$ cat config.mk
export PLATFORM = ihp-sg13g2
export DESIGN_NAME = stim_frame_arbiter
export DESIGN_NICKNAME = d
export VERILOG_FILES = /design/src/rtl/pfb_stim_pkg.sv /design/src/rtl/stim_frame_arbiter_rr_pick.sv /design/src/rtl/stim_frame_arbiter.sv
export SDC_FILE = /design/constraint.sdc
export NUM_CORES = 1
export LEC_CHECK = 0
export ABC_AREA = 1
export BUFFER_PORTS_ARGS = -buffer_cell sg13g2_buf_1
export CAP_MARGIN = 20
export CORE_MARGIN = 25
export CORE_UTILIZATION = 30
export CTS_BUF_LIST = sg13g2_buf_4
export CTS_CLUSTER_SIZE = 5
export DETAILED_ROUTE_END_ITERATION = 10
export PLACE_DENSITY = 0.78
export REMOVE_ABC_BUFFERS = 1
export SLEW_MARGIN = 20
export SYNTH_ARGS = -nofsm -noshare
export SYNTH_HDL_FRONTEND = slang
export SYNTH_SLANG_ARGS = --single-unit
$ cat constraint.sdc
create_clock -name clk -period 1.8 [get_ports clk]
set_input_delay 0.27 -clock clk [delete_from_list [all_inputs] [get_ports clk]]
set_output_delay 0.27 -clock clk [all_outputs]
set_load 0.01 [all_outputs]
$ cat src/rtl/pfb_stim_pkg.sv
// Shared constants and types for the PFB/FFT stimulus datapath.
// Frame geometry defaults and the frame arbiter state encoding.
package pfb_stim_pkg;

    localparam int WIDTH        = 16;
    localparam int SAMP_PER_CLK = 2;
    localparam int FFT_LEN      = 64;
    localparam int TDATA_WID    = 2 * SAMP_PER_CLK * WIDTH;
    localparam int BEATS        = FFT_LEN / SAMP_PER_CLK;

    typedef enum logic {
        IDLE,
        STREAM
    } arb_state_t;

endpackage

$ cat src/rtl/stim_frame_arbiter_rr_pick.sv
// Combinational round-robin picker: first requester at or after ptr,
// wrapping modulo N.
module rr_pick #(
    parameter int N  = 2,
    parameter int PW = (N > 1) ? $clog2(N) : 1
) (
    input  logic [N-1:0]  req,
    input  logic [PW-1:0] ptr,
    output logic [PW-1:0] idx,
    output logic          found
);

    logic [PW-1:0] j;

    // Walk offsets from far to near so the nearest hit wins.
    always_comb begin
        idx   = '0;
        found = 1'b0;
        j     = '0;
        for (int k = N - 1; k >= 0; k--) begin
            j = PW'((int'(ptr) + k) % N);
            if (req[j]) begin
                idx   = j;
                found = 1'b1;
            end
        end
    end

endmodule

$ cat src/rtl/stim_frame_arbiter.sv
// Frame-aligned round-robin arbiter for the PFB/FFT test stream.
// Define FRAME_CHECK_EN to build the sticky frame-length checker.
module stim_frame_arbiter
    import pfb_stim_pkg::*;
#(
    parameter int WIDTH        = pfb_stim_pkg::WIDTH,
    parameter int SAMP_PER_CLK = pfb_stim_pkg::SAMP_PER_CLK,
    parameter int FFT_LEN      = pfb_stim_pkg::FFT_LEN,
    parameter int NUM_SRC      = 2
) (
    input  logic                                      clk,
    input  logic                                      rst,
    input  logic [NUM_SRC-1:0]                        src_en,
    input  logic [NUM_SRC*2*SAMP_PER_CLK*WIDTH-1:0]   s_axis_tdata,
    input  logic [NUM_SRC-1:0]                        s_axis_tvalid,
    output logic [NUM_SRC-1:0]                        s_axis_tready,
    input  logic [NUM_SRC-1:0]                        s_axis_tlast,
    output logic [2*SAMP_PER_CLK*WIDTH-1:0]           m_axis_tdata,
    output logic                                      m_axis_tvalid,
    input  logic                                      m_axis_tready,
    output logic                                      m_axis_tlast,
    output logic [$clog2(NUM_SRC)-1:0]                grant,
    output logic                                      busy,
    output logic                                      frame_err
);

    localparam int TW = 2 * SAMP_PER_CLK * WIDTH;
    localparam int NB = FFT_LEN / SAMP_PER_CLK;
    localparam int GW = $clog2(NUM_SRC);

    arb_state_t    state;
    logic [GW-1:0] rr_ptr;
    logic [GW-1:0] pick_idx;
    logic          pick_found;
    logic          hs;
    logic          end_frame;

    rr_pick #(
        .N  (NUM_SRC),
        .PW (GW)
    ) u_pick (
        .req   (src_en & s_axis_tvalid),
        .ptr   (rr_ptr),
        .idx   (pick_idx),
        .found (pick_found)
    );

    assign busy = (state == STREAM);

    // Zero-latency pass-through; everything is gated off while idle.
    always_comb begin
        s_axis_tready = '0;
        m_axis_tvalid = 1'b0;
        m_axis_tdata  = '0;
        m_axis_tlast  = 1'b0;
        if (busy) begin
            s_axis_tready[grant] = m_axis_tready;
            m_axis_tvalid        = s_axis_tvalid[grant];
            m_axis_tdata         = s_axis_tdata[grant*TW +: TW];
            m_axis_tlast         = s_axis_tlast[grant];
        end
    end

    assign hs        = m_axis_tvalid & m_axis_tready;
    assign end_frame = hs & m_axis_tlast;

    always_ff @(posedge clk or negedge rst) begin
        if (!rst) begin
            state  <= IDLE;
            grant  <= '0;
            rr_ptr <= '0;
        end else begin
            unique case (state)
                IDLE: begin
                    if (pick_found) begin
                        grant <= pick_idx;
                        state <= STREAM;
                    end
                end
                STREAM: begin
                    if (end_frame) begin
                        rr_ptr <= (grant == GW'(NUM_SRC - 1)) ? '0 : grant + 1'b1;
                        state  <= IDLE;
                    end
                end
                default: state <= IDLE;
            endcase
        end
    end

`ifdef FRAME_CHECK_EN
    localparam int CW = $clog2(NB);

    logic [CW-1:0] beat_cnt;
    logic          err_q;

    // Any beat whose tlast disagrees with "last slot of the frame" is an error.
    always_ff @(posedge clk or negedge rst) begin
        if (!rst) begin
            beat_cnt <= '0;
            err_q    <= 1'b0;
        end else if (state == IDLE && pick_found) begin
            beat_cnt <= '0;
        end else if (hs) begin
            beat_cnt <= beat_cnt + 1'b1;
            if (m_axis_tlast != (beat_cnt == CW'(NB - 1)))
                err_q <= 1'b1;
        end
    end

    assign frame_err = err_q;
`else
    assign frame_err = 1'b0;
`endif

endmodule

# After elaboration in Yosys (flattened, before gate mapping)
# Cells that the tools add are included.
[totals]
ff_bits = 3
input_bits = 137
out_inout_bits = 71
wordCells = 40
[classes]
muxes = 22
bitwise_logic = 5
shift = 1
n_reduce_logical = 3
n_lt_le_gt_ge = 4
add_sub_neg = 2
[ops]
columns = ["operator", "n"]
rows = [
  ["$shiftx 128x8->64", 1],
  ["$mux 64", 1],
  ["$mux 1", 18],
  ["$lt 1x2->1 const B", 3],
  ["$and 2x2->2", 2],
  ["$reduce_and 2->1", 2],
  ["$add 1x1->1 const B", 2],
  ["$and 1x1->1", 2],
  ["$mux 2", 1],
  ["$pmux 1 s2", 1],
  ["$demux 1 s1", 1],
  ["$ge 1x1->1 const B", 1],
  ["$logic_and 1x1->1", 1],
  ["$not 1->1", 1],
]

# Longest topological paths before layout
# Gate-level depths: netlist of run 1.
[logic_depth]
word_depth = 7
depth_mapped = 7
ltp_nobuf = 7

# By module
# A second synthesis of run 1 with hierarchy kept.
[hier_totals]
hier_cells = 250
hier_area_um2 = 2286.1
[modules_own_cells]
columns = ["mod", "n_inst", "area_per_inst_um2", "cells_per_inst", "seq_area_each_um2"]
rows = [
  ["stim_frame_arbiter", 1, 2244.4, 246, 147.0],
  ["rr_pick", 1, 41.7, 4, 0.0],
]

# Least setup slack after synthesis of run 1
# OpenSTA, ideal clock, no wires.
[synth_timing]
path_type = "register -> output"
startpoint = "register grant"
endpoint = "output port m_axis_tdata[10]"
t_required_ns = 1.530
t_arrival_ns = 0.636
path_buffers = 3
path_stages_with_launch = 6
path_slack_ns = 0.894
cell_sequence = "dfrbpq_1 > buf_8 > buf_8 > buf_8 > o21ai_1 > a21oi_1"
[synth_via]
elab_chain_cells = 2
[synth_rtl]
columns = ["element", "line", "rtl"]
rows = [
  ["from (decl)", "stim_frame_arbiter.sv:22", "output logic [$clog2(NUM_SRC)-1:0] grant,"],
  ["from (signal assigned)", "stim_frame_arbiter.sv:76", "grant <= pick_idx;"],
  ["$shiftx 128x8->64", "stim_frame_arbiter.sv:59", "m_axis_tdata = s_axis_tdata[grant*TW +: TW];"],
  ["$mux 64", "stim_frame_arbiter.sv:56", "if (busy) begin"],
  ["to (decl)", "stim_frame_arbiter.sv:18", "output logic [2*SAMP_PER_CLK*WIDTH-1:0] m_axis_tdata,"],
]
# No other way between the ends.

# Final worst setup path of run 1
[layout_timing]
startpoint = "register state (netlist: busy)"
endpoint = "output port m_axis_tdata[58]"
[layout_via]
elab_chain_cells = 1
[layout_rtl]
columns = ["element", "line", "rtl"]
rows = [
  ["from (decl)", "stim_frame_arbiter.sv:31", "arb_state_t state;"],
  ["from (signal assigned)", "stim_frame_arbiter.sv:69", "state <= IDLE;"],
  ["from (signal assigned)", "stim_frame_arbiter.sv:77", "state <= STREAM;"],
  ["from (signal assigned)", "stim_frame_arbiter.sv:83", "state <= IDLE;"],
  ["$mux 64", "stim_frame_arbiter.sv:56", ""],
]
# No other way between the ends.

==> metrics.txt, run 1 <==
status=complete, no violations; WL Metal3=5590 um; number of global-route vias before repair=2155; via count=2183; Routed WL=11600 um; sequential cell area=147 um2; TAP cells=0; Crit path required time=1530 ps; fin worst setup slack=440 ps; drt first pass iters=4; Mapped Cells=247; final non-filler cell total=467; first-pass GRT wire length=16000 um; GRT Total Usage=8.00%; Max Clock Skew=3.27 ps; CTS sink count=3; crit-path max FO=8; Clock Latency Late Sink=160 ps; largest family of logic cells by synthesized area=compound AO/OA/AOI/OAI gates; DP Area=3650 um2; Clock power frac=5.0%; largest net degree at the start of global routing=9; max-fanout violation count=0; Mapped Area=2250 um2; Peak VDD IR=3.90 mV; Max Root-Sink Buffers=2; Via density=4.67; Metal2 WL=5900 um; library cells used by synthesis=19; sequential power share=8.4%; largest cells by area after synthesis=o21ai_1, a21oi_1, inv_1, buf_8, dfrbpq_1; top-area cell type share of the netlist area=26.6%; I/O pin cnt=208; max cap viols=0; biggest area consumer among synthesized cells=o21ai_1; GR Overflow Total=0; post-synthesis compound-gate area fraction=52.9%; Post-synth top flop=dfrbpq_1; dpl ws=607 ps; Comb pwr share=86.6%; Buffers on Ports=206; power after layout=1.82 mW; Setup TNS=0 ps; core area=7150 um2; clock root cell=buf_4; fmax=735 MHz; Synth Warn #=1; post-synthesis xor/xnor area fraction=0%; slowest stage delay, CP=250 ps; synthesis-stage register bit count=3; Die ar.=18700 um2; Tightest Hold Check Type=register to register; Post-synth top cells=inv_1, o21ai_1, a21oi_1; Critical Path Most Common Cell=buf_1; count leader, synth=inv_1; Worst Setup Start Kind=register; fill cell count=487; CTS Hold Bufs=0; Avg Cell Area, Syn=9.12 um2; initial drt markers=127; Final Hold Vio Count=0; Setup CP Type=register to output port; share of layout cells above drive strength 1=2.57%; diode count=0; pwr/cell area=493 nW/um2; Worst-Margin Slew=160 ps; final-report max-slew violation count=0; area of the multi-input gates=1370 um2; DRC violations left=0; Row Count=22; CP Capture Type=output port; Pleak=223 nW; Routed Antenna Nets=0; unrepaired setup endpoints after global routing=no; internal power=755 uW; gpl congestion=0.610; initial antenna violation count=0; sequential area share after synthesis=6.53%; simple-gate area share of the yosys netlist=7.98%; WP buf/inv=3; crit path DAT=1090 ps; post-synthesis mux area share=0%; Avg WL per Cell=24.9 um; Clock H-tree levels=1; Die Width=137 um; CTS tree=built; Final Instance Area=3700 um2; Initial Util=31.5%; Rel. slew slack=93.6%; Final Setup Violations=0; total CTS buffers=3; CP delay by family, top=buffers and inverters; CP Cell Sequence=buf_1 -> buf_1 -> o21ai_1 -> a21oi_1 -> buf_1; Die Y=137 um; post_cts resized=0; Area Growth Syn to Fin=64.3%; dpl hpwl=10800 um; placed instance count=463; clock-pin slew on the worst setup and hold paths=30 ps; Net Sw Frac=58.6%; Metal4 wire len=133 um; postcts setup bufs=0; net count reported at finish=605; fin crit share=75.6%; worst-path cell with the longest stage delay=dfrbpq_1; Psw=1.07 mW; final period demand of the worst path=1360 ps
[worst register-to-register path, stage delays in order, from the launching register on]
cell and delay (ps):
dfrbpq_1 210, buf_1 150, buf_1 190, nor2_2 70, nor3_2 140, nand2_2 90, nand2_1 40, nand2_1 40
[worst paths after layout]
check,start,to,slack (ps),cells after the start
max,busy,m_axis_tdata[58],440,5
min,rr_ptr,rr_ptr,290,2
max reg2reg,grant,busy,760,7
min reg2reg,rr_ptr,rr_ptr,290,2
max in group asynchronous,rst,grant,1450,1
min in group asynchronous,rst,busy,320,1
[power by group through the flow]
stage / Sequential [mW] / Clock (mW) / Combinational (mW)
6_report: 0.153 / 0.0914 / 1.58
5_1_grt: 0.159 / 0.101 / 1.78
4_1_cts: 0.154 / 0.0927 / 1.60
3_5_place_dp: 0.154 / 0 / 1.59
3_3_place_gp: 0.152 / 0 / 1.56
2_1_floorplan: 0.379 / 0 / 0.684
[kinds of logic (layout without fill, tap and decap cells)]
group | count (synthesis) | in the layout
other cells | 1 | 1
simple gates | 19 | 19
flops | 3 | 3
compound gates | 131 | 131
buf+inv | 93 | 313
[metrics by stage]
step / utilization [%] / hold WS, ps
3_3_place_gp: 51.1 / 283
6_report: 51.8 / 291
5_1_grt: 51.8 / 320
3_5_place_dp: 51.1 / 286
4_1_cts: 51.8 / 295
2_1_floorplan: - / 267
[layer usage]
| metal | GRT usage, % | part of all wire [%] | vias to the layer above |
|---|---|---|---|
| Metal5 | 0 | 0 | - |
| Metal4 | 0 | 1.1 | 0 |
| Metal3 | 13.1 | 48 | 42 |
| Metal2 | 19.6 | 51 | 914 |
| Metal1 | - | - | 1227 |
[layout by cell type, fill, tap and decap left out]
cell type / instances
dfrbpq_1: 3
nand3_1: 1
nor2_2: 2
nand2_1: 7
nand2_2: 3
nor3_1: 2
inv_2: 1
nor3_2: 2
a21oi_1: 64
inv_4: 1
nor2_1: 2
a21o_1: 1
buf_4: 3
o21ai_1: 66
buf_1: 240
tielo: 1
inv_1: 68
[layout make-up]
class	instances	area share (%)
tie	1	0.196
clock inverter	1	0.147
clock buffer	3	1.18
timing repair buffer	240	47.1
sequential	3	3.97
multi-input combinational	150	37.1
inverter	69	10.3
[state kept, by name, indices dropped and copies added, names as in the netlist]
name / flops
grant: 1
busy: 1
rr_ptr: 1
No activity file was read; power rests on OpenSTA's default activity.
==> run 2: changes to the inputs <==
--- a/config.mk
+++ b/config.mk
@@ -5,7 +5,7 @@
 export SDC_FILE = /design/constraint.sdc
 export NUM_CORES = 1
 export LEC_CHECK = 0
-export ABC_AREA = 1
+export ABC_AREA = 0
 export BUFFER_PORTS_ARGS = -buffer_cell sg13g2_buf_1
 export CAP_MARGIN = 20
 export CORE_MARGIN = 25
@@ -13,7 +13,7 @@
 export CTS_BUF_LIST = sg13g2_buf_4
 export CTS_CLUSTER_SIZE = 5
 export DETAILED_ROUTE_END_ITERATION = 10
-export PLACE_DENSITY = 0.78
+export PLACE_DENSITY = 0.81
 export REMOVE_ABC_BUFFERS = 1
 export SLEW_MARGIN = 20
 export SYNTH_ARGS = -nofsm -noshare
==> constraint.sdc (replaced) <==
create_clock -name clk -period 1.2 [get_ports clk]
set_input_delay 0.18 -clock clk [delete_from_list [all_inputs] [get_ports clk]]
set_output_delay 0.18 -clock clk [all_outputs]
set_load 0.01 [all_outputs]
==> run 2 against run 1 <==
Effect of this change:
- clock-buffer cell count unchanged
- combinational power increased by 70%
- critical path type unchanged
- routed wire length decreased by 3.4%
- critical endpoint is now m_axis_tdata[43]
- critical path depth is the same
==> metrics.txt, run 2 <==
diode count=0; total CTS buffers=3; Area Growth Syn to Fin=73.6%; commonest non-fill, non-tap cell in the layout=buf_1; Peak VDD IR=6.16 mV; crit path DAT=950 ps; TAP cells=0; Max Clock Skew=0.571 ps; sequential area share after synthesis=6.45%; drt first pass iters=4; dpl ws=109 ps; final non-filler cell total=391; biggest area consumer among synthesized cells=mux2_1; crit-path max FO=7; Crit path required time=1020 ps; Synth Warn #=1; core area=7190 um2; Via density=4.42; Worst Setup Start Kind=register; max cap viols=0; Avg Cell Area, Syn=13.7 um2; Buffers on Ports=206; number of global-route vias before repair=1879; placed instance count=384; gpl congestion=0.608; max-fanout violation count=0; post-synthesis mux area share=53.3%; Final Hold Vio Count=0; Rel. slew slack=93.7%; dpl hpwl=10700 um; via count=1727; CP delay by family, top=buffers and inverters; Row Count=22; fmax=881 MHz; Net Sw Frac=40.2%; Max Root-Sink Buffers=2; clock-pin slew on the worst setup and hold paths=30 ps; fin crit share=94.6%; CP Capture Type=output port; GR Overflow Total=0; Worst-Margin Slew=158 ps; top-area cell type share of the netlist area=53.3%; Setup CP Type=register to output port; fin worst setup slack=65.2 ps; Initial Util=31.7%; Tightest Hold Check Type=input port to async pin; final-report max-slew violation count=0; Post-synth top flop=dfrbpq_1; I/O pin cnt=208; unrepaired setup endpoints after global routing=no; share of layout cells above drive strength 1=4.86%; Comb pwr share=88.0%; Routed Antenna Nets=0; most frequent cells in the layout=buf_1, mux2_1, and2_1; simple-gate area share of the yosys netlist=29.1%; count leader, synth=mux2_1; WP buf/inv=3; power after layout=3.05 mW; Mapped Cells=166; largest family of logic cells by synthesized area=multiplexers; FF-to-FF path depth=4; Clock power frac=4.1%; worst-path cell with the longest stage delay=dfrbpq_2; library cells used by synthesis=15; sequential power share=7.9%; internal power=1.82 mW; DRC violations left=0; pwr/cell area=771 nW/um2; post-synthesis compound-gate area fraction=1.59%; first-pass GRT wire length=15800 um; final period demand of the worst path=1130 ps; CTS sink count=3; Routed WL=11200 um; Psw=1.23 mW; largest net degree at the start of global routing=9; status=complete, no violations; CTS Hold Bufs=0; slowest stage delay, CP=230 ps; Die Width=137 um; GRT Total Usage=7.71%; Mapped Area=2280 um2; Final Setup Violations=0; Clock H-tree levels=1; Clock Latency Late Sink=150 ps; CP Cell Sequence=buf_8 -> buf_2 -> mux2_1 -> and2_1 -> buf_1; synthesis-stage register bit count=3; Die Y=137 um; Crit. path cell count=5; CTS tree=built; net count reported at finish=529; largest cells by area after synthesis=mux2_1, and2_1, dfrbpq_1, buf_8, buf_1; Post-synth top cells=mux2_1, and2_1, buf_1; clock root cell=buf_4; initial antenna violation count=0; Hold Slack=237 ps; Die ar.=18800 um2; initial drt markers=116; Avg WL per Cell=28.7 um; post-synthesis xor/xnor area fraction=0%; Pleak=223 nW
## run 2: worst paths after layout
path,start,end,slack [ps]
setup / recovery,grant,m_axis_tdata[43],70
max in group asynchronous,rst,grant,940
setup reg to reg,grant,rr_ptr,270
hold / removal,rst,busy,240
hold reg to reg,rr_ptr,rr_ptr,330
min in group clk,src_en[0],busy,240
## run 2: worst reg2reg max path: cells and delay by family, from the launching register on
family,cells,stage delay (ps)
multiplexers,2,310
buffers and inverters,1,110
AND/OR/NAND/NOR,1,180
flip-flops,1,220
## run 2: power groups by stage
stage / combinational, mW / sequential [mW] / clock [mW]
2_1_floorplan: 1.55 / 0.475 / 0
3_3_place_gp: 2.64 / 0.242 / 0
3_5_place_dp: 2.69 / 0.246 / 0
4_1_cts: 2.69 / 0.249 / 0.127
5_1_grt: 2.91 / 0.251 / 0.134
6_report: 2.68 / 0.242 / 0.125
## run 2: layout make-up
cell class / instances / area [um2]
clock buffer: 3 / 43.5
clock inverter: 1 / 5.44
fill: 439 / 3230
inverter: 1 / 5.44
multi-input combinational: 144 / 1910
sequential: 3 / 151
tie: 1 / 7.26
timing repair buffer: 238 / 1830
## run 2: through the flow
step,util (%),area [um2],TNS (ps)
6_report,55.1,3960,0
5_1_grt,55.1,3960,0
4_1_cts,54.7,3930,0
3_5_place_dp,54.0,3880,0
3_3_place_gp,54.0,3880,0
2_1_floorplan,-,2070,-39400
## run 2: cells by family (layout without fill, tap and decap cells)
kind of cell,count (synthesis),in the layout
other cells,1,1
flops,3,3
simple gates,73,73
mux,67,67
buf+inv,18,243
compound gates,4,4
## run 2: layer usage
layer   routed length (um)  GRT usage [%]  vias up
Metal3                5170           12.2       19
Metal4                  86              0        0
Metal5                   0              0        -
Metal2                5980           19.4      698
Metal1                   -              -     1010
## run 2: repair_timing
item / 4_1_cts / 5_1_grt
setup buffers: 0 / 3
resized for setup: 1 / 1
setup endpoints to repair: 44 / 12
gates cloned: 0 / 0
